File: src/rtl/hack_cpu_mc.sv
// Multi-cycle Hack CPU with handshaked instruction and data memory ports.
// Defining HACK_CPU_HALT_EN adds a HALT state entered on a tight self-loop jump.
module hack_cpu_mc #(
  parameter int DATA_W = 16,
  parameter int ADDR_W = 15
) (
  input  logic              clk,
  input  logic              reset,
  output logic              imem_req,
  output logic [ADDR_W-1:0] imem_addr,
  input  logic              imem_ack,
  input  logic [15:0]       imem_data,
  output logic              dmem_req,
  output logic              dmem_we,
  output logic [ADDR_W-1:0] dmem_addr,
  output logic [DATA_W-1:0] dmem_wdata,
  input  logic              dmem_ack,
  input  logic [DATA_W-1:0] dmem_rdata,
  output logic [ADDR_W-1:0] pc,
  output logic              retire,
  output logic              halted
);

  typedef enum logic [2:0] {
    FETCH  = 3'd0,
    DECODE = 3'd1,
    MREAD  = 3'd2,
    EXEC   = 3'd3,
    MWRITE = 3'd4
`ifdef HACK_CPU_HALT_EN
    , HALT = 3'd5
`endif
  } state_t;

  state_t              state_reg, state_next;
  logic [ADDR_W-1:0]   pc_reg;
  logic [DATA_W-1:0]   a_reg, d_reg, mreg_reg, alu_q_reg;
  logic [15:0]         ir_reg;
  logic                jmp_q_reg, retire_reg;

  logic [DATA_W-1:0]   x0, x1, y_src, y0, y1, f_out, alu_res, commit_res;
  logic                zr, ng, jmp, commit, commit_jmp;
  logic [ADDR_W-1:0]   pc_inc;

  // ALU: x is always D, y is M when the a-bit is set, otherwise A
  assign y_src   = ir_reg[12] ? mreg_reg : a_reg;
  assign x0      = ir_reg[11] ? '0 : d_reg;
  assign x1      = ir_reg[10] ? ~x0 : x0;
  assign y0      = ir_reg[9]  ? '0 : y_src;
  assign y1      = ir_reg[8]  ? ~y0 : y0;
  assign f_out   = ir_reg[7]  ? (x1 + y1) : (x1 & y1);
  assign alu_res = ir_reg[6]  ? ~f_out : f_out;
  assign zr      = (alu_res == '0);
  assign ng      = alu_res[DATA_W-1];
  assign jmp     = (ng & ir_reg[2]) | (zr & ir_reg[1]) | (~ng & ~zr & ir_reg[0]);

  // A memory write defers the commit, so the result and jump decision are held
  assign commit     = ((state_reg == EXEC) && !ir_reg[3]) || ((state_reg == MWRITE) && dmem_ack);
  assign commit_res = (state_reg == MWRITE) ? alu_q_reg : alu_res;
  assign commit_jmp = (state_reg == MWRITE) ? jmp_q_reg : jmp;
  assign pc_inc     = pc_reg + ADDR_W'(1);

`ifdef HACK_CPU_HALT_EN
  logic halt_hit;
  assign halt_hit = (state_reg == EXEC) && (ir_reg[2:0] == 3'b111) && !ir_reg[3]
                    && (a_reg[ADDR_W-1:0] == pc_reg);
  assign halted   = (state_reg == HALT);
`else
  assign halted   = 1'b0;
`endif

  always_ff @(posedge clk or posedge reset) begin
    if (reset) state_reg <= FETCH;
    else       state_reg <= state_next;
  end

  always_comb begin
    state_next = state_reg;
    case (state_reg)
      FETCH:  if (imem_ack) state_next = DECODE;
      DECODE: begin
        if (!ir_reg[15])     state_next = FETCH;
        else if (ir_reg[12]) state_next = MREAD;
        else                 state_next = EXEC;
      end
      MREAD:  if (dmem_ack) state_next = EXEC;
      EXEC: begin
        if (ir_reg[3])     state_next = MWRITE;
`ifdef HACK_CPU_HALT_EN
        else if (halt_hit) state_next = HALT;
`endif
        else               state_next = FETCH;
      end
      MWRITE: if (dmem_ack) state_next = FETCH;
      default: state_next = state_reg;
    endcase
  end

  // Requests are also gated by reset so an abort drops them without waiting for a clock
  always_comb begin
    imem_req = 1'b0;
    dmem_req = 1'b0;
    dmem_we  = 1'b0;
    if (!reset) begin
      case (state_reg)
        FETCH:  imem_req = 1'b1;
        MREAD:  dmem_req = 1'b1;
        MWRITE: begin
          dmem_req = 1'b1;
          dmem_we  = 1'b1;
        end
        default: ;
      endcase
    end
  end

  always_ff @(posedge clk or posedge reset) begin
    if (reset) begin
      pc_reg     <= '0;
      a_reg      <= '0;
      d_reg      <= '0;
      ir_reg     <= '0;
      mreg_reg   <= '0;
      alu_q_reg  <= '0;
      jmp_q_reg  <= 1'b0;
      retire_reg <= 1'b0;
    end else begin
      retire_reg <= 1'b0;
      case (state_reg)
        FETCH:  if (imem_ack) ir_reg <= imem_data;
        DECODE: if (!ir_reg[15]) begin
          a_reg      <= {{(DATA_W-15){1'b0}}, ir_reg[14:0]};
          pc_reg     <= pc_inc;
          retire_reg <= 1'b1;
        end
        MREAD:  if (dmem_ack) mreg_reg <= dmem_rdata;
        EXEC:   if (ir_reg[3]) begin
          alu_q_reg <= alu_res;
          jmp_q_reg <= jmp;
        end
        default: ;
      endcase
      if (commit) begin
        if (ir_reg[4]) d_reg <= commit_res;
        if (ir_reg[5]) a_reg <= commit_res;
        pc_reg     <= commit_jmp ? a_reg[ADDR_W-1:0] : pc_inc;
        retire_reg <= 1'b1;
      end
    end
  end

  assign imem_addr  = pc_reg;
  assign pc         = pc_reg;
  assign dmem_addr  = a_reg[ADDR_W-1:0];
  assign dmem_wdata = alu_q_reg;
  assign retire     = retire_reg;

endmodule

File: config.mk
export PLATFORM = asap7
export DESIGN_NAME = hack_cpu_mc
export DESIGN_NICKNAME = d
export VERILOG_FILES = /design/src/rtl/hack_cpu_mc.sv
export SDC_FILE = /design/constraint.sdc
export NUM_CORES = 1
export LEC_CHECK = 0
export ABC_AREA = 1
export BUFFER_PORTS_ARGS = -buffer_cell BUFx2_ASAP7_75t_R
export CAP_MARGIN = 20
export CELL_PAD_IN_SITES_DETAIL_PLACEMENT = 1
export CELL_PAD_IN_SITES_GLOBAL_PLACEMENT = 1
export CORE_MARGIN = 1
export CORE_UTILIZATION = 52
export CORNER = TC
export CTS_BUF_LIST = BUFx8_ASAP7_75t_R
export CTS_CLUSTER_SIZE = 14
export DETAILED_ROUTE_END_ITERATION = 8
export PLACE_DENSITY = 0.95
export SLEW_MARGIN = 20
export SYNTH_ARGS = -nofsm -noshare
export SYNTH_HDL_FRONTEND = slang
export SYNTH_SLANG_ARGS = --single-unit
File: constraint.sdc
# times in ps, capacitances in fF
create_clock -name clk -period 1030 [get_ports clk]
set_input_delay 154.5 -clock clk [delete_from_list [all_inputs] [get_ports clk]]
set_output_delay 154.5 -clock clk [all_outputs]
set_load 10 [all_outputs]
---- Word-level counts from Yosys, hierarchy flattened ----
Cells that the tools add are included.
storage, ports and cells
  bits in registers ....................... 100
  output and inout port bits .............. 66
  logic and storage cells ................. 79
operators by class
  add/sub/neg operators ................... 2
  equality and inequality tests ........... 8
  muxes and demuxes ....................... 33
  bitwise logic cells ..................... 12
  reduce and logical (&&, ||, !) cells .... 15
operators by type and width
  kind                   number
  $mux 16                12
  $mux 15                4
  $not 16->16            3
  $add 16x16->16         1
  $and 16x16->16         1
  $logic_not 16->1       1
  $add 15x1->15 const B  1
  $pmux 3 s5             1
  $mux 3                 4
  $mux 1                 11
  $reduce_and 2->1       5
  $eq 3x2->1 const B     2
  $ne 2x2->1 const B     3
  $reduce_bool 5->1      1
  $and 1x1->1            4
  $reduce_and 4->1       1
  $eq 3x1->1 const B     1
  $eq 3x3->1 const B     1
  $logic_not 3->1        1
  $logic_and 1x1->1      2
  $mux 2                 1
  $ne 2x1->1 const B     1
  $not 1->1              2
  $or 1x1->1             2
  4 further kinds        4

---- Depth between registers and ports, before layout ----
Gate-level depths: netlist of run 1.
  depth in word-level cells ............... 16
  gate-level depth with buffers ........... 25
  gate-level depth less buffers ........... 24

---- Worst setup path after synthesis of run 1 ----
No wires, ideal clock.
  path type ............................... in2out
  start ................................... input reset
  end ..................................... output dmem_we
  data arrival time ....................... 541.1 ps
  path slack .............................. 334.4 ps
  cell stages on the path ................. 2
  cells stage by stage .................... INVx1 > AND2x2
between the ends
  longest elaborated chain between the ends .. 1
RTL lines
  item         line  text
  from (decl)  8     input logic reset,
  $mux 1       104   if (!reset) begin
  to (decl)    14    output logic dmem_we,
Every way passes these cells.

---- Worst setup path in the final report of run 1 ----
  start ................................... register ir_reg[10]
  end ..................................... register pc_reg[0] (netlist: imem_addr[0])
between the ends
  longest elaborated chain between the ends .. 13
RTL lines
  item                                                     line  text
  from (decl)                                              38    logic [15:0] ir_reg;
  from (signal assigned)                                   130   FETCH: if (imem_ack) ir_reg <= imem_data;
  $mux 16 (*)                                              48    assign x1 = ir_reg[10] ? ~x0 : x0;
  $add 16x16->16 / $and 16x16->16 (equally long branches)  51    assign f_out = ir_reg[7] ? (x1 + y1) : (x1 & y1);
  $mux 16 (*)                                              51
  $not 16->16                                              52    assign alu_res = ir_reg[6] ? ~f_out : f_out;
  $mux 16 (*)                                              52
  $logic_not 16->1                                         53    assign zr = (alu_res == '0);
  $not 1->1                                                55    assign jmp = (ng & ir_reg[2]) | (zr & ir_reg[1]) | (~ng & ~zr & ir_reg[0]);
  $and 1x1->1 (2 in series)                                55
  $or 1x1->1 (*)                                           55
  $mux 1 (*)                                               60    assign commit_jmp = (state_reg == MWRITE) ? jmp_q_reg : jmp;
  $mux 15 (*)                                              146   pc_reg <= commit_jmp ? a_reg[ADDR_W-1:0] : pc_inc;
  $mux 15 (*)                                              143   if (commit) begin
  to (signal assigned)                                     133   pc_reg <= pc_inc;
  to (signal assigned)                                     146
  to (decl)                                                36    logic [ADDR_W-1:0] pc_reg;
Every way passes the cells marked *; elsewhere a longest branch is shown, timed or not.
A chain may end at the register's enable or synchronous reset.

==> results of run 1 <==
[metrics by stage]
step | utilization, % | area, um2 | hold WS [ps] | std cells
final | 57.1 | 140 | 62.4 | 1291
after global placement | 55.9 | 138 | 61.3 | 1275
after CTS | 57.1 | 140 | 62.4 | 1291
after global routing | 57.1 | 140 | 63.8 | 1291
after floorplan | - | 134 | 55.9 | 1132
after detailed placement | 55.9 | 138 | 62.5 | 1275
[layer usage]
layer  vias to the layer above  track usage [%]  share of wire (%)
M1                        3460                -                  -
M4                          96             1.88                8.3
M5                           0             2.78                2.8
M7                           -                0                  0
M3                         566             27.3                 55
M2                        5246             25.6                 34
M6                           0                0                  0
[critical path, delay by kind of cell, from the launching register on]
family / cells / cell delay (ps)
AO/OA/AOI/OAI: 7 / 206
AND/OR/NAND/NOR: 6 / 154
flip-flops: 1 / 125
XOR/XNOR: 2 / 106
buffers and inverters: 1 / 93
adder cells (fa/ha/maj): 1 / 53
[Yosys cell counts (all sizes together)]
| cell | number |
|---|---|
| NOR2 | 94 |
| NOR3 | 18 |
| AND2 | 46 |
| OA21 | 12 |
| BUF | 78 |
| FA | 1 |
| OAI22 | 1 |
| TIEHI | 1 |
| DFFASRHQN | 100 |
| NAND2 | 85 |
| AOI21 | 95 |
| AO31 | 1 |
| AND3 | 51 |
| INV | 157 |
| AO221 | 14 |
| TIELO | 1 |
| XOR2 | 60 |
| OA211 | 1 |
| NAND3 | 31 |
| AO21 | 108 |
| OAI21 | 63 |
| XNOR2 | 2 |
| OR3 | 1 |
| AOI22 | 1 |
| OR2 | 11 |
[layout by cell type, fill, tap and decap left out, types with 14 or more instances in the layout]
| master | n |
|---|---|
| AND2x2 | 42 |
| AND3x1 | 51 |
| AO21x1 | 98 |
| AO221x1 | 14 |
| AOI21x1 | 95 |
| BUFx2 | 100 |
| DFFASRHQNx1 | 100 |
| INVx1 | 141 |
| NAND2x1 | 76 |
| NAND3x1 | 29 |
| NOR2x1 | 88 |
| NOR3x1 | 16 |
| OAI21x1 | 63 |
| TIEHIx1 | 100 |
| XOR2x2 | 59 |
[area by class of cell]
type,count,area (um2),share of cell area (%)
Multi-Input combinational cell,696,76.8,54.7
Sequential cell,100,37.9,27.0
Timing Repair Buffer,105,7.73,5.50
Inverter,157,7.32,5.21
Tie cell,101,4.42,3.15
Tap cell,116,3.38,2.41
Clock buffer,9,1.57,1.12
Clock inverter,7,1.28,0.914
[how the worst min path moves through the flow]
stage	to	start	depth (start not counted)	slack (ps)
after floorplan	a_reg[15]$_DFF_PP0_	a_reg[15]$_DFF_PP0_	1	56
after global placement	a_reg[15]$_DFF_PP0_	a_reg[15]$_DFF_PP0_	1	61
after detailed placement	a_reg[15]$_DFF_PP0_	a_reg[15]$_DFF_PP0_	1	62
after CTS	a_reg[15]$_DFF_PP0_	a_reg[15]$_DFF_PP0_	1	62
after global routing	a_reg[15]$_DFF_PP0_	a_reg[15]$_DFF_PP0_	1	64
final	a_reg[15]$_DFF_PP0_	a_reg[15]$_DFF_PP0_	1	62
[logic make-up (layout without fill, tap and decap cells)]
group,count (synthesis),in the layout
other,2,101
AND/OR/NAND/NOR,337,337
adder cells (fa/ha/maj),1,1
XOR/XNOR,62,62
buffers and inverters,235,278
AO/OA/AOI/OAI,296,296
flip-flops,100,100
==> implementation parameters, run 1 <==
Parameter                              Value

Yosys
  Simple-gate area share of the yosys netlist ... 26.8%
  Post-synthesis adder-cell area fraction ... less than 1%
  Fraction of synthesized cell area in xor and xnor cells ... between 7 and 8%
  Average footprint of a synthesized cell ... roughly 0.13 um2
  Top cells by area, synth ... DFFASRHQNx1 29%, AOI21x1 8.6%, XOR2x2 7.3%, AO21x1 6.6%, NOR2x1 6.0%
  Compound-gate portion of the synthesized area ... roughly a quarter
  Yosys reg bits ... 100
  Netlist Area Pre-Place ... ~130 um2
  Top cell type's share of synthesized area ... between 20% and 30%
  Proportion of synthesized chip area in sequential cells ... roughly 29%
  Gate count after technology mapping ... 1,033
  Number of distinct library cells after synthesis ... between 40 and 50
  Cell type with the highest aggregate area in the netlist ... DFFASRHQNx1
  Combinational family with the most area after synthesis ... simple AND/OR/NAND/NOR gates
  Total number of yosys warnings ... 1

Critical path
  Worst flop-to-flop path startpoint ... ir_reg[10]$_DFFE_PP0P_
  Arrival time reported for the critical path endpoint ... 805 ps
  Worst-case register-to-register setup slack ... approximately 280 ps
  Slowest CP cell ... DFFASRHQNx1
  Destination of the critical timing path ... imem_addr[0]$_DFFE_PP0P_
  Delay of the slowest cell on the worst path ... 125 ps
  CP startpoint kind ... flop
  Worst r2r dst ... imem_addr[0]$_DFFE_PP0P_
  Data required time at the worst endpoint ... 1081 ps
  Nature of the critical path endpoint ... flop
  Worst-case reg-to-reg path depth ... 17
  Source of the critical timing path ... ir_reg[10]$_DFFE_PP0P_
  Peak fanout along the critical path ... 15
  Ordered list of cells on the worst path ... INVx1 > XOR2x2 > AOI21x1 > FAx1 > NOR3x1 > OAI21x1 > OAI21x1 > AO21x1 > XOR2x2 > NOR3x2 > NAND3x2 > AND2x2 > OAI21x1 > AOI21x1 > NAND2x1 > NAND2x1 > AOI21x1
  Setup Crit Path Kind ... flop to flop

Clock tree
  Clock Path Buffers ... 2
  CTS tree ... built
  Clock Latency Late Sink ... 59 ps
  Number of clock buffers inserted by TritonCTS ... 9
  Post-CTS setup repair buffer count ... 0
  Clk sinks ... 100
  CTS HTree Levels ... 3
  CTS Root Buffer Type ... BUFx8
  Post-CTS sizing ... 0
  Count of hold-fix buffers inserted at cts ... 0
  Post-CTS clock slew at the launch and capture registers of the worst setup and hold paths ... roughly 22 ps

Timing
  Slew Viols, Final ... 0
  Final setup viols ... 0
  Fin Setup TNS ... 0 ps
  Achievable clock frequency ... 1330 MHz
  Setup slack after layout ... between 200 and 300 ps
  Minimum period implied by the final worst setup slack ... about 750 ps
  Slew of the pin with the lowest slew margin ... around 220 ps
  Setup repair after global routing missed its margin ... false
  Fin crit share ... 73.2%
  Final hold violation count ... 0
  Slew HR ... between 30% and 40%
  Worst Skew ... approximately 4.8 ps

Global routing
  GRT overflow ... 0
  Total Routing Usage GR ... about an eighth
  Vias in the first global route ... a little over 9,000
  Largest net degree at the start of global routing ... 56
  Wire length of the first global-routing pass ... between 4 and 5 mm

Drt
  Average wire per standard cell ... between 2 and 2.5 um
  Overall routed net length ... 3.13 mm
  Detailed-route via count ... approximately 9,400
  Drc violations ... 0
  Detailed-routing iteration count for the pre-antenna-repair pass ... 4
  Routed length on M3 ... 1.71 mm
  Routed Antenna Nets ... 0
  Initial DRC count ... approximately 220
  M4 WL post-DR ... about 260 um
  Detail-routed via count per cell ... about 7.3
  M2 routed wirelength after detailed routing ... 1.07 mm

Finish
  Area added between synthesis and finish ... 8.53%
  Diode insertion count for antenna repair ... 0
  Share of final-layout standard cells stronger than drive strength 1 ... roughly a quarter
  Filler cell count in the final layout ... ~1,800
  Number of nets at the end of the flow ... 1,207

Placement
  Post-DP HPWL ... approximately 2.4 mm
  Final RePlAce weighted congestion ... around 0.62
  PortBufs ... 100
  Setup WS pre-CTS ... around 310 ps

Floorplanning
  Initial cell density of the core ... 52.6%
  Die area ... 316 um2
  Count of pins on the block boundary ... between 100 and 150
  Placeable core area ... 246 um2
  Die extent in x ... 17.8 um
  Height of the chip ... 17.8 um
  Number of placement rows ... between 50 and 60

Run
  Max capacitance violation total ... 0

Min path
  Worst min-delay path category ... flop to flop

Run status
  Status ... finished clean
Power of run 1 is left out: the tool's default activity adds up to more than one toggle a clock period on the data nets, which glitch-free logic cannot reach.
==> run 2: changes to the inputs <==
--- a/config.mk
+++ b/config.mk
@@ -11,7 +11,7 @@
 export CELL_PAD_IN_SITES_DETAIL_PLACEMENT = 1
 export CELL_PAD_IN_SITES_GLOBAL_PLACEMENT = 1
 export CORE_MARGIN = 1
-export CORE_UTILIZATION = 52
+export CORE_UTILIZATION = 49
 export CORNER = TC
 export CTS_BUF_LIST = BUFx8_ASAP7_75t_R
 export CTS_CLUSTER_SIZE = 14
==> constraint.sdc (replaced) <==
# times in ps, capacitances in fF
create_clock -name clk -period 740 [get_ports clk]
set_input_delay 111 -clock clk [delete_from_list [all_inputs] [get_ports clk]]
set_output_delay 111 -clock clk [all_outputs]
set_load 10 [all_outputs]
==> implementation parameters, run 2 (same netlist as run 1, synthesis figures left out) <==
Parameter                              Value

Drt
  Overall routed net length ... 3.18 mm
  Detail-routed via count per cell ... ~7.3
  Detailed-routing iteration count for the pre-antenna-repair pass ... 4
  Initial DRC count ... 211
  Average wire per standard cell ... about 2.5 um
  Routed Antenna Nets ... 0
  Detailed-route via count ... between 9,000 and 10,000
  Drc violations ... 0

Timing
  Final hold violation count ... 0
  Final setup viols ... 0
  Slew HR ... ~40%
  Achievable clock frequency ... ~1400 MHz
  Slew Viols, Final ... 0
  Slew of the pin with the lowest slew margin ... ~190 ps
  Minimum period implied by the final worst setup slack ... about 700 ps
  Fin crit share ... slightly above 90%
  Worst Skew ... 4.21 ps
  Fin Setup TNS ... 0 ps
  Setup repair after global routing missed its margin ... false

Critical path
  Worst-case register-to-register setup slack ... around 49 ps
  Worst flop-to-flop path startpoint ... ir_reg[12]$_DFFE_PP0P_
  Peak fanout along the critical path ... 18
  Nature of the critical path endpoint ... flop
  CP startpoint kind ... flop
  Arrival time reported for the critical path endpoint ... ~740 ps
  Worst r2r dst ... imem_addr[3]$_DFFE_PP0P_
  Worst-case reg-to-reg path depth ... 22
  Setup Crit Path Kind ... flop to flop
  Data required time at the worst endpoint ... around 790 ps

Finish
  Filler cell count in the final layout ... ~1,900
  Commonest non-fill, non-tap cell in the layout ... INVx1
  Diode insertion count for antenna repair ... 0
  Share of final-layout standard cells stronger than drive strength 1 ... roughly a quarter
  Area added between synthesis and finish ... 8.66%
  Post-Layout Cell Count ... 1,297
  Number of nets at the end of the flow ... 1,211
  Commonest cells after routing, fill and taps aside ... 141 x INVx1, 100 x DFFASRHQNx1, 100 x TIEHIx1, 100 x BUFx2, 98 x AO21x1

Clock tree
  Post-CTS setup repair buffer count ... 0
  Post-CTS clock slew at the launch and capture registers of the worst setup and hold paths ... roughly 22 ps
  Number of clock buffers inserted by TritonCTS ... 9
  CTS Root Buffer Type ... BUFx8
  Post-CTS sizing ... 0
  Count of hold-fix buffers inserted at cts ... 0
  Clock Path Buffers ... 2
  Clk sinks ... 100
  CTS HTree Levels ... 3
  CTS tree ... built
  Clock Latency Late Sink ... 58 ps

Floorplanning
  Die area ... 333 um2
  Count of pins on the block boundary ... approximately 100
  Die extent in x ... 18.2 um
  Height of the chip ... 18.2 um
  Initial cell density of the core ... roughly 50%
  Placeable core area ... between 200 and 300 um2
  Number of placement rows ... between 50 and 60

Global routing
  Vias in the first global route ... approximately 9,300
  Largest net degree at the start of global routing ... 53
  Total Routing Usage GR ... a little under an eighth
  Wire length of the first global-routing pass ... 4.96 mm
  GRT overflow ... 0

Placement
  Final RePlAce weighted congestion ... 0.607
  PortBufs ... 100
  Post-DP HPWL ... 2.52 mm
  Post-Place Cells ... about 1,300

Min path
  Worst min-delay path category ... flop to flop
  Start point of the worst min-delay path ... a_reg[15]$_DFF_PP0_
  Hold Path End ... a_reg[15]$_DFF_PP0_
  Instance count along the most critical hold path ... 1

Run status
  Status ... finished clean

Run
  Max capacitance violation total ... 0
## run 2: worst max path at each step
stage                     cells past startpoint                    from                        to
after floorplan                               2                   reset                   dmem_we
after global placement                       18  ir_reg[12]$_DFFE_PP0P_  imem_addr[0]$_DFFE_PP0P_
after detailed placement                     22  ir_reg[12]$_DFFE_PP0P_  imem_addr[3]$_DFFE_PP0P_
after CTS                                    22  ir_reg[12]$_DFFE_PP0P_  imem_addr[3]$_DFFE_PP0P_
after global routing                         22  ir_reg[12]$_DFFE_PP0P_  imem_addr[3]$_DFFE_PP0P_
final                                        22  ir_reg[12]$_DFFE_PP0P_  imem_addr[3]$_DFFE_PP0P_
## run 2: area by class of cell
cell class | count | area [um2] | share of cell area (%)
multi-input combinational | 696 | 76.8 | 54.6
inverter | 157 | 7.32 | 5.21
tap | 118 | 3.44 | 2.45
tie | 101 | 4.42 | 3.14
timing repair buffer | 109 | 8.14 | 5.79
sequential | 100 | 37.9 | 27.0
clock inverter | 6 | 0.802 | 0.571
clock buffer | 10 | 1.75 | 1.24
## run 2: worst max-delay path: stages, from the launching register on
cell and delay, ps:
DFFASRHQNx1 103, BUFx3 58, AND2x2 33, INVx1 19
NAND3x1 24, AOI21x1 29, NOR2x1 26, AND2x2 31
AND2x2 29, NAND2x2 12, NOR2x2 14, INVx3 10
NAND3x1 18, INVx1 14, OAI21x1 16, AOI21x1 18
NOR2x2 26, INVx2 17, NAND2x1 16, OAI21x1 18
OAI21x1 77, AOI21x1 26, AO21x2 31
## run 2: per-stage QoR
step	hold WS (ps)	instance area [um2]	setup slack [ps]	util (%)
CTS	65.3	140	67.0	54.4
global route	66.2	141	34.3	54.5
floorplan	55.9	134	131	-
global placement	64.8	138	82.2	53.4
detailed placement	65.6	138	71.6	53.4
finish	64.9	141	49.3	54.5
## run 2: metal layers
metal,routed length [um],global-route usage (%),part of all wire (%),up-vias
M7,0,0,0,-
M6,0,0,0,0
M5,94,2.76,3.0,0
M4,266,2.06,8.4,94
M3,1740,26.2,55,544
M2,1080,24.5,34,5326
M1,-,-,-,3467
Power of run 2 is left out for the same reason.
==> run 3: changes to the inputs <==
==> config.mk (replaced) <==
export PLATFORM = asap7
export DESIGN_NAME = hack_cpu_mc
export DESIGN_NICKNAME = d
export VERILOG_FILES = /design/src/rtl/hack_cpu_mc.sv
export SDC_FILE = /design/constraint.sdc
export NUM_CORES = 1
export LEC_CHECK = 0
export ABC_AREA = 0
export CAP_MARGIN = 20
export CELL_PAD_IN_SITES_DETAIL_PLACEMENT = 1
export CELL_PAD_IN_SITES_GLOBAL_PLACEMENT = 1
export CORE_MARGIN = 1
export CORE_UTILIZATION = 51
export CORNER = TC
export CTS_CLUSTER_SIZE = 14
export DETAILED_ROUTE_END_ITERATION = 8
export DONT_BUFFER_PORTS = 1
export PLACE_DENSITY = 0.94
export SLEW_MARGIN = 20
export SYNTH_ARGS = -nofsm -noshare
export SYNTH_HDL_FRONTEND = slang
export SYNTH_SLANG_ARGS = --single-unit
==> implementation parameters, run 3 <==
Parameter                              Value

Min path
  Worst min-delay path category ... input pin to flop
  Hold Path End ... ir_reg[9]$_DFFE_PP0P_
  Instance count along the most critical hold path ... 2
  Start point of the worst min-delay path ... imem_data[9]

Clock tree
  CTS Root Buffer Type ... BUFx4
  Count of hold-fix buffers inserted at cts ... 0
  Clock Latency Late Sink ... 71 ps
  CTS HTree Levels ... 3
  CTS tree ... built
  Clk sinks ... 100
  Post-CTS clock slew at the launch and capture registers of the worst setup and hold paths ... about 32 ps
  Number of clock buffers inserted by TritonCTS ... 9
  Clock Path Buffers ... 2

Global routing
  Wire length of the first global-routing pass ... about 4.4 mm
  Vias in the first global route ... between 7,000 and 8,000
  Largest net degree at the start of global routing ... between 40 and 50
  GRT overflow ... 0
  Total Routing Usage GR ... around 11%

Floorplanning
  Die area ... between 300 and 400 um2
  Initial cell density of the core ... 52.0%
  Die extent in x ... between 15 and 20 um
  Number of placement rows ... 56
  Placeable core area ... 231 um2
  Height of the chip ... approximately 17 um
  Count of pins on the block boundary ... 102

Critical path
  Peak fanout along the critical path ... 33
  Worst r2r dst ... imem_addr[11]$_DFFE_PP0P_
  Worst flop-to-flop path startpoint ... ir_reg[12]$_DFFE_PP0P_
  Setup Crit Path Kind ... flop to flop
  Arrival time reported for the critical path endpoint ... 761 ps
  Data required time at the worst endpoint ... around 790 ps
  Nature of the critical path endpoint ... flop
  Worst-case reg-to-reg path depth ... 19
  CP startpoint kind ... flop
  Source of the critical timing path ... ir_reg[12]$_DFFE_PP0P_
  Worst-case register-to-register setup slack ... between 20 and 30 ps

Finish
  Number of nets at the end of the flow ... a little over 1,000
  Area added between synthesis and finish ... 3.95%
  Filler cell count in the final layout ... 1,641
  Share of final-layout standard cells stronger than drive strength 1 ... between 30 and 40%
  Area occupied by multi-input gates ... about 71 um2
  Commonest cells after routing, fill and taps aside ... 100 x DFFASRHQNx1, 100 x TIEHIx1, 97 x INVx1, 94 x AND2x2, 87 x NAND2x1
  Storage element area ... between 30 and 40 um2
  Diode insertion count for antenna repair ... 0

Yosys
  Yosys reg bits ... 100
  Netlist Area Pre-Place ... 120 um2
  Total number of yosys warnings ... 1
  Async set-reset flop share out of synthesis ... between 90% and 100%
  Number of distinct library cells after synthesis ... 44
  Cell with the most instances after synthesis ... DFFASRHQNx1
  Top cells by area, synth ... DFFASRHQNx1 32%, AND2x2 6.8%, NAND2x1 6.3%, OA21x2 6.0%, XNOR2x2 5.3%
  Cell type with the highest aggregate area in the netlist ... DFFASRHQNx1
  Proportion of synthesized chip area in sequential cells ... a little under a third
  Dominant synthesized flop cell ... DFFASRHQNx1
  Commonest cells in the synthesized netlist ... 100 x DFFASRHQNx1, 98 x INVx1, 94 x AND2x2
  Gate count after technology mapping ... approximately 930
  Top cell type's share of synthesized area ... a little under a third
  Average footprint of a synthesized cell ... between 0.1 and 0.15 um2

Timing
  Worst Skew ... 6.51 ps
  Fin Setup TNS ... 0 ps
  Final hold violation count ... 0
  Slew of the pin with the lowest slew margin ... between 200 and 250 ps
  Setup repair after global routing missed its margin ... false
  Minimum period implied by the final worst setup slack ... 712 ps
  Slew Viols, Final ... 0
  Slew HR ... 29.4%
  Achievable clock frequency ... between 1000 and 1500 MHz
  Fin crit share ... between 90% and 100%
  Final setup viols ... 0

Drt
  Detailed-routing iteration count for the pre-antenna-repair pass ... 4
  Detail-routed via count per cell ... slightly above 8
  Drc violations ... 0
  Routed Antenna Nets ... 0
  M2 routed wirelength after detailed routing ... ~1000 um
  Initial DRC count ... around 210
  Detailed-route via count ... 8,901
  Top Layer Used ... M5
  Overall routed net length ... about 3 mm
  M4 WL post-DR ... about 340 um
  Average wire per standard cell ... around 2.7 um
  Routed length on M3 ... ~1.5 mm

Placement
  Final RePlAce weighted congestion ... 0.594
  PortBufs ... 0
  Post-DP HPWL ... between 2 and 2.5 mm

Run status
  Status ... finished clean

Run
  Max capacitance violation total ... 0
[run 3: critical path: stages, from the launching register on]
cell and delay [ps]:
DFFASRHQNx1 76, BUFx10 41, NAND2x1 14, OA211x2 29
XNOR2x2 45, FAx1 53, NOR2x1 21, AO31x2 27
XNOR2x1 24, OR3x1 38, OR5x1 48, OA31x2 28
OR4x1 42, OR5x1 58, OA211x2 37, AOI221x1 19
BUFx3 26, BUFx3 27, AOI22x1 15, AOI221x1 18
[run 3: metrics by stage]
stage / util [%] / hold slack [ps] / setup slack [ps] / area (um2) / instances
6_report: 54.1 / 38.9 / 27.8 / 125 / 1092
5_1_grt: 54.1 / 36.2 / 10.7 / 125 / 1092
4_1_cts: 53.8 / 37.7 / 2.12 / 124 / 1087
3_5_place_dp: 53.1 / 70.6 / 3.22 / 123 / 1071
3_3_place_gp: 53.0 / 70.2 / 19.7 / 122 / 1070
2_1_floorplan: - / 64.2 / 61.9 / 125 / 1027
[run 3: layer usage]
metal | GRT usage (%) | up-vias
M7 | 0 | -
M4 | 3.19 | 66
M1 | - | 3114
M5 | 2.38 | 0
M3 | 24.6 | 651
M2 | 25.6 | 5070
M6 | 0 | 0
[run 3: layout make-up]
| class | instances | area share [%] |
|---|---|---|
| clock buffer | 12 | 1.10 |
| tap | 112 | 2.61 |
| multi-input combinational | 643 | 56.9 |
| inverter | 98 | 3.45 |
| clock inverter | 4 | 0.303 |
| timing repair buffer | 22 | 1.77 |
| tie | 101 | 3.54 |
| sequential | 100 | 30.3 |
[run 3: logic make-up (layout without fill, tap and decap cells)]
group / Yosys count / count (layout) / share of synthesized area [%]
compound gates: 282 / 282 / 28.7
xor+xnor: 51 / 51 / 6.86
fa+ha+maj: 5 / 5 / 0.606
buf+inv: 183 / 136 / 9.25
flops: 100 / 100 / 31.5
other cells: 2 / 101 / 0.0728
simple gates: 305 / 305 / 22.9
[run 3: worst max-delay path by stage]
| stage | end | slack [ps] | cells past startpoint |
|---|---|---|---|
| floorplan | imem_addr[14]$_DFFE_PP0P_ | 62 | 20 |
| global placement | imem_addr[1]$_DFFE_PP0P_ | 20 | 18 |
| detailed placement | imem_addr[1]$_DFFE_PP0P_ | 3 | 18 |
| CTS | imem_addr[1]$_DFFE_PP0P_ | 2 | 18 |
| global route | imem_addr[11]$_DFFE_PP0P_ | 11 | 19 |
| finish | imem_addr[11]$_DFFE_PP0P_ | 28 | 19 |
[run 3: what timing repair did]
item | CTS | global route
setup buffers | 0 | 3
endpoints found under the setup margin | 0 | 15
gates resized for setup | 0 | 1
Power of run 3 is left out for the same reason.
